### src/rtl/keypad_pkg.sv
// Shared types and width helpers for the keypad scan decoder.
package keypad_pkg;

    typedef enum logic [1:0] {
        StIdle     = 2'd0,
        StDebPress = 2'd1,
        StHeld     = 2'd2
    } state_e;

    // Width of a key code covering n columns by m rows; never narrower than 1 bit.
    function automatic int unsigned calc_cw(input int unsigned n, input int unsigned m);
        return (n * m > 1) ? $clog2(n * m) : 1;
    endfunction

endpackage

### src/rtl/onehot_to_bin.sv
// Lowest-set-bit priority encoder with an exactly-one-bit-set flag.
module onehot_to_bin #(
    parameter int unsigned W  = 4,
    localparam int unsigned IW = (W > 1) ? $clog2(W) : 1
) (
    input  logic [W-1:0]  vec,
    output logic [IW-1:0] idx,
    output logic          onehot
);

    always_comb begin
        idx = '0;
        // Walk downwards so the lowest set bit is the last assignment.
        for (int i = W - 1; i >= 0; i--) begin
            if (vec[i]) begin
                idx = IW'(i);
            end
        end
    end

    assign onehot = (vec != '0) && ((vec & (vec - W'(1))) == '0);

endmodule

### src/rtl/keypad_scan_decoder.sv
// Scanned-keypad front end: debounces one key at a time, encodes it and hands
// each press to a valid/ready consumer with sticky overflow and strobe-error flags.
module keypad_scan_decoder
    import keypad_pkg::*;
#(
    parameter int unsigned N        = 4,
    parameter int unsigned M        = 4,
    parameter int unsigned DEBOUNCE = 3,
    localparam int unsigned CW      = calc_cw(N, M)
) (
    input  logic          clk,
    input  logic          reset,
    input  logic [N-1:0]  col_onehot,
    input  logic [M-1:0]  row_in,
    output logic          key_valid,
    input  logic          key_ready,
    output logic [CW-1:0] key_code,
    output logic          key_down,
    output logic          overflow,
    output logic          col_err,
    input  logic          clear_status
);

    localparam int unsigned CIW  = (N > 1) ? $clog2(N) : 1;
    localparam int unsigned RIW  = (M > 1) ? $clog2(M) : 1;
    localparam int unsigned CNTW = $clog2(DEBOUNCE + 1);

    logic [CIW-1:0] col_idx;
    logic           col_ok;
    logic [RIW-1:0] row_idx;
    logic           row_onehot;
    logic           hit;

    onehot_to_bin #(.W(N)) u_col_enc (
        .vec    (col_onehot),
        .idx    (col_idx),
        .onehot (col_ok)
    );

    onehot_to_bin #(.W(M)) u_row_enc (
        .vec    (row_in),
        .idx    (row_idx),
        .onehot (row_onehot)
    );

    assign hit = |row_in;

    state_e          state_q, state_d;
    logic [CIW-1:0]  cand_col_q, cand_col_d;
    logic [RIW-1:0]  cand_row_q, cand_row_d;
    logic [CNTW-1:0] cnt_q, cnt_d, cnt_inc;
    logic            key_valid_q, key_valid_d;
    logic [CW-1:0]   key_code_q, key_code_d;
    logic            key_down_q, key_down_d;
    logic            overflow_q, overflow_d;
    logic            col_err_q, col_err_d;
    logic            confirm, accept;
    logic [CIW-1:0]  conf_col;
    logic [RIW-1:0]  conf_row;

    assign accept  = key_valid_q && key_ready;
    assign cnt_inc = (cnt_q == CNTW'(DEBOUNCE)) ? cnt_q : cnt_q + CNTW'(1);

    always_comb begin
        state_d     = state_q;
        cand_col_d  = cand_col_q;
        cand_row_d  = cand_row_q;
        cnt_d       = cnt_q;
        key_valid_d = key_valid_q;
        key_code_d  = key_code_q;
        key_down_d  = key_down_q;
        overflow_d  = overflow_q;
        col_err_d   = col_err_q;
        confirm     = 1'b0;
        conf_col    = cand_col_q;
        conf_row    = cand_row_q;

        if (accept) begin
            key_valid_d = 1'b0;
        end
        if (clear_status) begin
            overflow_d = 1'b0;
            col_err_d  = 1'b0;
        end

        if (!col_ok) begin
            col_err_d = 1'b1;
        end else begin
            unique case (state_q)
                StIdle: begin
                    if (hit) begin
                        cand_col_d = col_idx;
                        cand_row_d = row_idx;
                        cnt_d      = CNTW'(1);
                        if (DEBOUNCE == 1) begin
                            confirm  = 1'b1;
                            conf_col = col_idx;
                            conf_row = row_idx;
                        end else begin
                            state_d = StDebPress;
                        end
                    end
                end
                StDebPress: begin
                    if (col_idx == cand_col_q) begin
                        if (row_in[cand_row_q]) begin
                            cnt_d = cnt_inc;
                            if (cnt_inc >= CNTW'(DEBOUNCE)) begin
                                confirm = 1'b1;
                            end
                        end else begin
                            state_d = StIdle;
                            cnt_d   = '0;
                        end
                    end
                end
                StHeld: begin
                    if (col_idx == cand_col_q) begin
                        if (!row_in[cand_row_q]) begin
                            cnt_d = cnt_inc;
                            if (cnt_inc >= CNTW'(DEBOUNCE)) begin
                                key_down_d = 1'b0;
                                state_d    = StIdle;
                                cnt_d      = '0;
                            end
                        end else begin
                            cnt_d = '0;
                        end
                    end
                end
                default: begin
                    state_d = StIdle;
                    cnt_d   = '0;
                end
            endcase
        end

        // The held state reuses the counter for release debouncing.
        if (confirm) begin
            key_down_d = 1'b1;
            state_d    = StHeld;
            cnt_d      = '0;
            if (!key_valid_q || accept) begin
                key_code_d  = CW'(conf_col) * CW'(M) + CW'(conf_row);
                key_valid_d = 1'b1;
            end else begin
                overflow_d = 1'b1;
            end
        end
    end

    always_ff @(posedge clk) begin
        if (reset) begin
            state_q     <= StIdle;
            cand_col_q  <= '0;
            cand_row_q  <= '0;
            cnt_q       <= '0;
            key_valid_q <= 1'b0;
            key_code_q  <= '0;
            key_down_q  <= 1'b0;
            overflow_q  <= 1'b0;
            col_err_q   <= 1'b0;
        end else begin
            state_q     <= state_d;
            cand_col_q  <= cand_col_d;
            cand_row_q  <= cand_row_d;
            cnt_q       <= cnt_d;
            key_valid_q <= key_valid_d;
            key_code_q  <= key_code_d;
            key_down_q  <= key_down_d;
            overflow_q  <= overflow_d;
            col_err_q   <= col_err_d;
        end
    end

    assign key_valid = key_valid_q;
    assign key_code  = key_code_q;
    assign key_down  = key_down_q;
    assign overflow  = overflow_q;
    assign col_err   = col_err_q;

endmodule

### config.mk
export PLATFORM = ihp-sg13g2
export DESIGN_NAME = keypad_scan_decoder
export DESIGN_NICKNAME = d
export VERILOG_FILES = /design/src/rtl/keypad_pkg.sv /design/src/rtl/onehot_to_bin.sv /design/src/rtl/keypad_scan_decoder.sv
export SDC_FILE = /design/constraint.sdc
export NUM_CORES = 1
export LEC_CHECK = 0
export BUFFER_PORTS_ARGS = -buffer_cell sg13g2_buf_2
export CORE_AREA = 18 18 81 84
export CTS_CLUSTER_SIZE = 4
export DETAILED_ROUTE_END_ITERATION = 8
export DIE_AREA = 0 0 99 102
export GPL_TIMING_DRIVEN = 0
export PLACE_DENSITY = 0.68
export SYNTH_ARGS = -nofsm -noshare
export SYNTH_HDL_FRONTEND = slang
export SYNTH_SLANG_ARGS = --single-unit
### constraint.sdc
create_clock -name clk -period 1.3 [get_ports clk]
set_input_delay 0.13 -clock clk [delete_from_list [all_inputs] [get_ports clk]]
set_output_delay 0.13 -clock clk [all_outputs]
set_load 0.005 [all_outputs]
==> out/qor.yml, run 1 <==
status:
  status: "finished, final reports clean"
yosys:
  synthTopCellsByArea: "dfrbpq_1 (42%), a21oi_1 (8.2%), nor2_1 (4.6%)"
  synthFlopType: "dfrbpq_1"
  post-synth-top-area-cell: "dfrbpq_1"
  synth_top_area_share: 0.417
  yosysSeqAreaShare: 0.417
  synth_common_cells: "a21oi_1 (17), dfrbpq_1 (16), nor2_1 (12), nand2_1 (11)"
  ys_ff_latch: 16
  yosys_warnings: 1
  avgSynthCellArea_um2: 14.6
  syn-cell-area_um2: 1880
  synthCells: 129
  yosysMostFrequentCell: "a21oi_1"
  synth_cell_type_count: 31
finish:
  fin_cells: 174
  num-fill-cells: 233
  num_antenna_cells: 0
  area_growth_syn_to_layout_pct: 21.2
  layout-drive-gt1-share: 0.195
  final_nets: 188
  final_area_um2: 2280
timing:
  finClkSkew_ps: 5.44
  hold_violations: 0
  fin_crit_ps: 1240
  period_share: 0.954
  slew_headroom: 0.899
  worst_pin_slew_ps: 254
  rsz0062_at_grt: "true"
  drv_fanout: 0
  maxSlewViolCount: 0
  setup_viol: 0
  setup_tns_ps: 0
  fmax_mhz: 806
  whs_ps: 109
power_and_ir_drop:
  vdd_drop_max_v: 0.00672
  leakage_nw: 116
  power_density_nw_per_um2: 434
  power_mw: 0.989
route:
  drc: 0
  vias: 958
  initialDrtViolationCount: 58
  wl_um: 3440
  vias_per_cell: 5.51
  routedWlPerCell_um: 19.8
  dr.pass1.iters: 4
  ant_nets: 0
clock_network:
  numCtsBuffers: 5
  cts_buffer_depth: 2
  cts_tree: "done"
  path_clk_slew_ps: 50
  cts_max_level: 2
  clk_latency_ps: 180
  hold_buffers: 0
  root_buffer: "buf_2"
  clkSinkCount: 16
job:
  maxCapViolCount: 0
setup_path:
  r2r-start: "cand_col_q[1]"
  crit_type: "reg2reg"
  endpoint_kind: "flip-flop"
  ff2ff_path_depth: 9
  cp_data_arrival_time_ps: 1290
  crit_start: "cand_col_q[1]"
  worstPathMaxFanout: 8
  r2r_end: "cnt_q[1]"
  reg2reg_slack_ps: 60
  crit_path_start_kind: "flip-flop"
  cp_data_required_time_ps: 1350
grt:
  grt_use_total: 0.0509
  grt_first_pass_wirelength_um: 5640
  grt_remaining_overflow: 0
  grt_pass1_vias: 970
  grt_max_degree: 9
  grt_antenna_before_repair: 0
die:
  initial_core_util: 0.469
  tap_cells: 0
  io_pins: 20
  rows: 17
  die_x_um: 99
  dieHeight_um: 102
  die-area_um2: 10100
  core_um2: 4010
worst_hold_path:
  min_to: "cand_row_q[0]"
  hold_depth: 2
  min_path_type: "in2reg"
  hold_start: "reset"
placed_design:
  dp_hpwl_um: 2660
  placed_area_um2: 2180
  routabilityCongestion: 0.511
  dp_cells: 165
  io_buffers: 18
-- layout make-up --
cell class,instances,area [um2],share of cell area
clock buffers,5,45.4,0.0199
repair buffers,25,240,0.105
flip-flops and latches,16,784,0.344
tie cells,16,116,0.0509
plain buffers,3,54.4,0.0239
multi-input cells,100,992,0.435
inverters,9,49.0,0.0215
-- routing by layer --
metal	part of all wire	track usage	vias up	wire, um
Metal1	-	-	533	-
Metal2	0.58	0.131	417	1980
Metal3	0.41	0.0777	8	1410
Metal4	0.013	0	0	45
Metal5	0	0	-	0
-- placed cells by master (no fill, tap or decap), drive strengths merged, types with 4 or more instances in the layout --
| cell type | instances |
|---|---|
| a21oi | 18 |
| buf | 33 |
| dfrbpq | 16 |
| inv | 9 |
| nand2 | 12 |
| nand2b | 9 |
| nand3 | 4 |
| nor2 | 12 |
| nor2b | 8 |
| nor3 | 7 |
| o21ai | 6 |
| or2 | 4 |
| tiehi | 16 |
-- worst max path at each step --
stage,cells past startpoint,slack [ps],endpoint
4_1_cts,9,50,cnt_q[1]
6_report,9,60,cnt_q[1]
5_1_grt,9,-20,cnt_q[1]
3_3_place_gp,7,4,cnt_q[1]
2_1_floorplan,6,200,key_code[0]
3_5_place_dp,8,-210,cnt_q[1]
-- critical path, cell delays in order, from the launching register on --
cell and delay (ps):
dfrbpq_1 190, buf_8 70, buf_4 100, nand2b_1 70, o21ai_1 60, a221oi_1 140
buf_2 140, nor2_1 90, or2_1 160, nor3_2 90
-- per-stage QoR --
| step | util | setup slack, ps |
|---|---|---|
| floorplan | - | 203 |
| global placement | 0.537 | 4.32 |
| detailed placement | 0.543 | -210 |
| CTS | 0.566 | 50.1 |
| global route | 0.569 | -16.4 |
| finish | 0.569 | 59.3 |
-- flip-flops by register name (all words and copies together), names as in the netlist --
name	count
key_down	1
cand_row_q	2
state_q	2
col_err	1
cnt_q	2
overflow	1
key_code	4
cand_col_q	2
key_valid	1
-- where the power goes --
| group | switching, mW | total [mW] | internal [mW] |
|---|---|---|---|
| sequential | 0.00997 | 0.692 | 0.682 |
| clock | 0.101 | 0.177 | 0.0759 |
| combinational | 0.0643 | 0.120 | 0.0557 |
-- repair_timing --
action                                  4_1_cts  5_1_grt
pin swaps                                     2        1
resized for setup                             2        1
setup buffers                                 3        1
hold endpoints to repair                      0        0
endpoints found under the setup margin       11        7
-- cells by family after synthesis --
| family | count (synthesis) | share of synthesized area |
|---|---|---|
| other | 1 | 0.00386 |
| and+or+nand+nor | 68 | 0.334 |
| muxes | 2 | 0.0299 |
| buffers and inverters | 12 | 0.0550 |
| DFF | 16 | 0.417 |
| xor gates and xnor gates | 2 | 0.0154 |
| AOI/OAI and AO/OA | 28 | 0.146 |
Note: power is estimated with default switching activity, not from simulation.
==> inputs of run 2 (changes only) <==
--- a/config.mk
+++ b/config.mk
@@ -7,6 +7,7 @@
 export LEC_CHECK = 0
 export BUFFER_PORTS_ARGS = -buffer_cell sg13g2_buf_2
 export CORE_AREA = 18 18 81 84
+export CTS_BUF_LIST = sg13g2_buf_8
 export CTS_CLUSTER_SIZE = 4
 export DETAILED_ROUTE_END_ITERATION = 8
 export DIE_AREA = 0 0 99 102
==> run 2 against run 1 <==
Against the previous run:
- sequential power up 0.7%
- total power rose by 25%
- clock power rose by 130%
- sequential cell count stayed put
- register-to-register slack better by 20 ps
- clock skew is 3.3 ps lower
==> out/qor.yml, run 2 (synthesis results as in run 1) <==
route:
  drc: 0  # unchanged
  wl_metal4_um: 63  # +40%
  wl_metal2_um: 1940  # -2.1%
  ant_nets: 0  # unchanged
  wl_um: 3410  # -0.87%
  vias_per_cell: 5.55  # +0.82%
  initialDrtViolationCount: 50  # -14%
  routedWlPerCell_um: 19.4  # -2.0%
  wl_metal3_um: 1410  # -0.57%
  dr.pass1.iters: 4  # unchanged
  vias: 977  # +2.0%
die:
  die-area_um2: 10100  # unchanged
  io_pins: 20  # unchanged
  dieHeight_um: 102  # unchanged
  tap_cells: 0  # unchanged
  core_um2: 4010  # unchanged
  rows: 17  # unchanged
  initial_core_util: 0.469  # unchanged
  die_x_um: 99  # unchanged
setup_path:
  crit_slowest_cell: "dfrbpq_1"
  crit_type: "reg2reg"
  r2r_end: "key_code[0]"
  ff2ff_path_depth: 10  # +1
  cp_data_arrival_time_ps: 1230  # -60 ps
  crit_path_start_kind: "flip-flop"
  r2r-start: "cand_col_q[1]"
  endpoint_kind: "flip-flop"
  cp_data_required_time_ps: 1310  # -40 ps
  crit_path_max_incr_delay_ps: 180  # about the same
  reg2reg_slack_ps: 80  # +20 ps
  worstPathMaxFanout: 8  # unchanged
  crit_path_cell_trace: "buf_8 -> buf_8 -> nand2b_1 -> o21ai_1 -> a221oi_1 -> buf_2 -> nor3_2 -> buf_8 -> nand2b_1 -> a21oi_2"
  cpMostUsedCell: "buf_8"
grt:
  grt_max_degree: 9  # unchanged
  grt_first_pass_wirelength_um: 5620  # -0.37%
  grt_use_total: 0.0507  # -0.000209
  grt_remaining_overflow: 0  # unchanged
  grt_pass1_vias: 966  # -0.41%
  grt_antenna_before_repair: 0  # unchanged
timing:
  fin_crit_ps: 1220  # -22.5 ps
  fmax_mhz: 821  # +1.8%
  maxSlewViolCount: 0  # unchanged
  drv_fanout: 0  # unchanged
  finClkSkew_ps: 2.16  # -3.28 ps
  setup_viol: 0  # unchanged
  setup_tns_ps: 0  # unchanged
  hold_violations: 0  # unchanged
  fin_ws_ps: 81.8  # +22.5 ps
  worst_pin_slew_ps: 180  # -74.3 ps
  slew_headroom: 0.928  # +0.0296
  period_share: 0.937  # -0.0173
finish:
  largest_reg_flops: 4  # unchanged
  ff_latch_area_um2: 786  # +0.23%
  num_antenna_cells: 0  # unchanged
  multiInputGateArea_um2: 1010  # +1.8%
  num-fill-cells: 227  # -2.6%
  fin_cells: 176  # +1.1%
  final_cell_mix: "buf_2 (19), tiehi (16), dfrbpq_1 (15)"
  final_nets: 190  # +1.1%
  layout_commonest_cell: "buf_2"
  area_growth_syn_to_layout_pct: 27.8
  layout-drive-gt1-share: 0.227  # +0.0319
  final_area_um2: 2400  # +5.4%
placed_design:
  placed_area_um2: 2180  # unchanged
  place_ws_ps: -210  # unchanged
  dp_hpwl_um: 2660  # unchanged
  io_buffers: 18  # unchanged
  dp_cells: 165  # unchanged
  routabilityCongestion: 0.511  # unchanged
job:
  maxCapViolCount: 0  # unchanged
power_and_ir_drop:
  power_mw: 1.23  # +25%
  power_density_nw_per_um2: 513  # +18%
  leakage_nw: 111  # -4.2%
  vdd_drop_max_v: 0.00365  # -46%
clock_network:
  clk_latency_ps: 140  # -40 ps
  cts_buffer_depth: 2  # unchanged
  cts_max_level: 2  # unchanged
  clkSinkCount: 16  # unchanged
  cts_tree: "done"
  root_buffer: "buf_8"
  numCtsBuffers: 5  # unchanged
  path_clk_slew_ps: 20  # -30 ps
status:
  status: "finished, final reports clean"
worst_hold_path:
  hold_depth: 2  # unchanged
  min_path_type: "in2reg"
  hold_start: "reset"
  min_to: "cand_row_q[0]"
==> run 2: layer usage <==
| layer | global-route usage | part of all wire | vias to the layer above |
|---|---|---|---|
| Metal2 | 0.130 | 0.57 | 420 |
| Metal1 | - | - | 539 |
| Metal5 | 0 | 0 | - |
| Metal3 | 0.0780 | 0.41 | 18 |
| Metal4 | 0 | 0.018 | 0 |
==> run 2: where the power goes <==
group          total, mW  internal [mW]  switching [mW]
Combinational      0.126         0.0597          0.0658
Sequential         0.697          0.687          0.0101
Clock              0.410          0.282           0.128
Total               1.23           1.03           0.204
==> run 2: worst max path at each step <==
| stage | cells past startpoint | to | start | slack, ps |
|---|---|---|---|---|
| floorplan | 6 | key_code[0] | cand_row_q[0] | 200 |
| finish | 10 | key_code[0] | cand_col_q[1] | 80 |
| global route | 10 | key_code[1] | cand_col_q[1] | -5 |
| CTS | 9 | cnt_q[1] | cand_col_q[1] | 50 |
| detailed placement | 8 | cnt_q[1] | cand_col_q[1] | -210 |
| global placement | 7 | cnt_q[1] | cand_col_q[1] | 4 |
==> run 2: layout make-up <==
cell class,instances,area share
multi-input combinational,100,0.420
sequential,16,0.327
timing repair buffer,27,0.112
clock buffer,5,0.0491
tie,16,0.0483
buffer,3,0.0226
inverter,9,0.0204
==> run 2: what timing repair did <==
item	CTS	global route
hold buffers	0	0
gates resized for setup	2	7
pin swaps	2	4
setup buffers	3	3
gates cloned	0	0
endpoints found under the setup margin	11	8
==> run 2: stage by stage <==
step / hold WS [ps] / utilization
floorplan: 183 / -
global placement: 289 / 0.537
detailed placement: 296 / 0.543
CTS: 152 / 0.584
global route: 160 / 0.600
finish: 153 / 0.600
==> run 2: worst max-delay path: cells and delay by family (launching register included) <==
family | cells | cell delay (ps)
AND/OR/NAND/NOR | 3 | 290
flip-flops | 1 | 180
AO/OA/AOI/OAI | 3 | 240
buffers and inverters | 4 | 390
==> inputs of run 3 (changes only) <==
--- a/config.mk
+++ b/config.mk
@@ -6,13 +6,13 @@
 export NUM_CORES = 1
 export LEC_CHECK = 0
 export BUFFER_PORTS_ARGS = -buffer_cell sg13g2_buf_2
-export CORE_AREA = 18 18 81 84
+export CORE_AREA = 18 18 86 89
 export CTS_BUF_LIST = sg13g2_buf_8
 export CTS_CLUSTER_SIZE = 4
 export DETAILED_ROUTE_END_ITERATION = 8
-export DIE_AREA = 0 0 99 102
+export DIE_AREA = 0 0 104 107
 export GPL_TIMING_DRIVEN = 0
-export PLACE_DENSITY = 0.68
+export PLACE_DENSITY = 0.59
 export SYNTH_ARGS = -nofsm -noshare
 export SYNTH_HDL_FRONTEND = slang
 export SYNTH_SLANG_ARGS = --single-unit
==> run 3 against run 2 <==
Against the previous run:
- register-to-register slack about the same
- hold slack got worse by 8.9 ps
- via count decreased by 2.3%
- setup slack got worse by 22 ps
- non-clock buffer count is 1 higher
- count of clock-buffer cells in the layout unchanged
- die area is 10% higher
- global-route usage down 0.16 points
==> out/qor.yml, run 3 (synthesis results as in run 1) <==
status:
  status: "finished, final reports clean"
setup_path:
  cpMostUsedCell: "buf_8"
  r2r_end: "cnt_q[1]"
  endpoint_kind: "flip-flop"
  cp_data_arrival_time_ps: 1250  # +20 ps
  crit_type: "in2reg"
  crit_path_max_incr_delay_ps: 180  # about the same
  critical_path_buf_inv_count: 4  # unchanged
  cp_top_family: "simple AND/OR/NAND/NOR gates"
  crit_path_cell_trace: "buf_8 -> buf_1 -> or2_1 -> nor4_1 -> a221oi_1 -> buf_2 -> nor3_2 -> buf_8 -> nand2_1 -> a21oi_2"
  crit_start: "col_onehot[1]"
  crit_slowest_cell: "or2_1"
  ff2ff_path_depth: 8  # -2
  reg2reg_slack_ps: 70  # about the same
  r2r-start: "cand_col_q[1]"
  crit_path_start_kind: "input pin"
  cp_data_required_time_ps: 1310  # about the same
  worstPathMaxFanout: 8  # unchanged
clock_network:
  numCtsBuffers: 5  # unchanged
  root_buffer: "buf_8"
  cts_tree: "done"
  path_clk_slew_ps: 20  # about the same
  cts_max_level: 2  # unchanged
  hold_buffers: 0  # unchanged
  cts_buffer_depth: 2  # unchanged
  clk_latency_ps: 140  # about the same
  clkSinkCount: 16  # unchanged
placed_design:
  place_ws_ps: -167  # +43.9 ps
  dp_hpwl_um: 2770  # +4.2%
  placed_area_um2: 2180  # unchanged
  routabilityCongestion: 0.472  # -7.5%
  io_buffers: 18  # unchanged
  dp_cells: 165  # unchanged
timing:
  maxSlewViolCount: 0  # unchanged
  slew_headroom: 0.902  # -0.0262
  fmax_mhz: 806  # -1.8%
  fin_ws_ps: 59.8  # -22.0 ps
  worst_pin_slew_ps: 246  # +65.7 ps
  drv_fanout: 0  # unchanged
  whs_ps: 144  # -8.85 ps
  setup_viol: 0  # unchanged
  rsz0062_at_grt: "true"
  finClkSkew_ps: 1.79  # -0.372 ps
  setup_tns_ps: 0  # unchanged
  fin_crit_ps: 1240  # +22.0 ps
  period_share: 0.954  # +0.0169
  hold_violations: 0  # unchanged
finish:
  area_growth_syn_to_layout_pct: 27.7  # about the same
  final_area_um2: 2400  # about the same
  largest_reg_flops: 4  # unchanged
  num_antenna_cells: 0  # unchanged
  layout_commonest_cell: "buf_2"
  layout-drive-gt1-share: 0.209  # -0.0182
  fin_cells: 177  # +0.57%
  final_util: 0.522  # -0.0779
  final_cell_mix: "buf_2 (19), tiehi (16), a21oi_1 (15), dfrbpq_1 (15), nor2_1 (12)"
  final_nets: 191  # +0.53%
route:
  drc: 0  # unchanged
  vias_per_cell: 5.40  # -2.8%
  dr.pass1.iters: 4  # unchanged
  wl_metal2_um: 2050  # +6.0%
  routedWlPerCell_um: 20.2  # +4.4%
  dr.max_layer_used: "Metal4"
  wl_metal3_um: 1440  # +2.6%
  initialDrtViolationCount: 73  # +46%
  ant_nets: 0  # unchanged
  wl_um: 3580  # +5.0%
  vias: 955  # -2.3%
  wl_metal4_um: 81  # +29%
die:
  io_pins: 20  # unchanged
  die-area_um2: 11100  # +10%
  die_x_um: 104  # +5.1%
  dieHeight_um: 107  # +4.9%
  core_um2: 4600  # +15%
  rows: 18  # +1
  initial_core_util: 0.409  # -0.0606
  tap_cells: 0  # unchanged
worst_hold_path:
  hold_depth: 2  # unchanged
  min_path_type: "in2reg"
  hold_start: "reset"
  min_to: "cand_row_q[1]"
grt:
  grt_remaining_overflow: 0  # unchanged
  grt_max_degree: 9  # unchanged
  grt_antenna_before_repair: 0  # unchanged
  grt_pass1_vias: 968  # +0.21%
  grt_first_pass_wirelength_um: 5840  # +4.0%
  grt_use_total: 0.0491  # -0.00163
power_and_ir_drop:
  power_mw: 1.24  # +0.31%
  power_density_nw_per_um2: 515  # +0.38%
  vdd_drop_max_v: 0.00249  # -32%
  leakage_nw: 148  # +34%
job:
  maxCapViolCount: 0  # unchanged
-- run 3: final cells by class --
type	instances	area, um2
Timing Repair Buffer	29	299
Clock buffer	5	118
Fill cell	282	2200
Inverter	9	50.8
Tie cell	16	116
Buffer	2	30.8
Multi-Input combinational cell	100	1000
Sequential cell	16	786
-- run 3: how the worst max path moves through the flow --
stage	endpoint	slack, ps	depth (start not counted)
5_1_grt	key_code[3]	-30	9
3_5_place_dp	cnt_q[1]	-170	8
6_report	key_code[2]	60	10
4_1_cts	key_code[2]	0.8	10
2_1_floorplan	key_code[0]	200	6
3_3_place_gp	state_q[0]	7	7
-- run 3: routing by layer --
layer / vias to the layer above / global-route usage
Metal1: 542 / -
Metal2: 398 / 0.132
Metal3: 15 / 0.0716
Metal4: 0 / 0.00183
Metal5: - / 0
-- run 3: what timing repair did --
action,in CTS,in global routing
endpoints found under the setup margin,11,10
cloned,0,0
resized for setup,1,9
endpoints found under the hold margin,0,0
setup buffers,3,5
pin swaps,2,6
-- run 3: where the power goes --
group	switching [mW]	internal (mW)
clock	0.134	0.282
combinational	0.0652	0.0579
sequential	0.00997	0.686
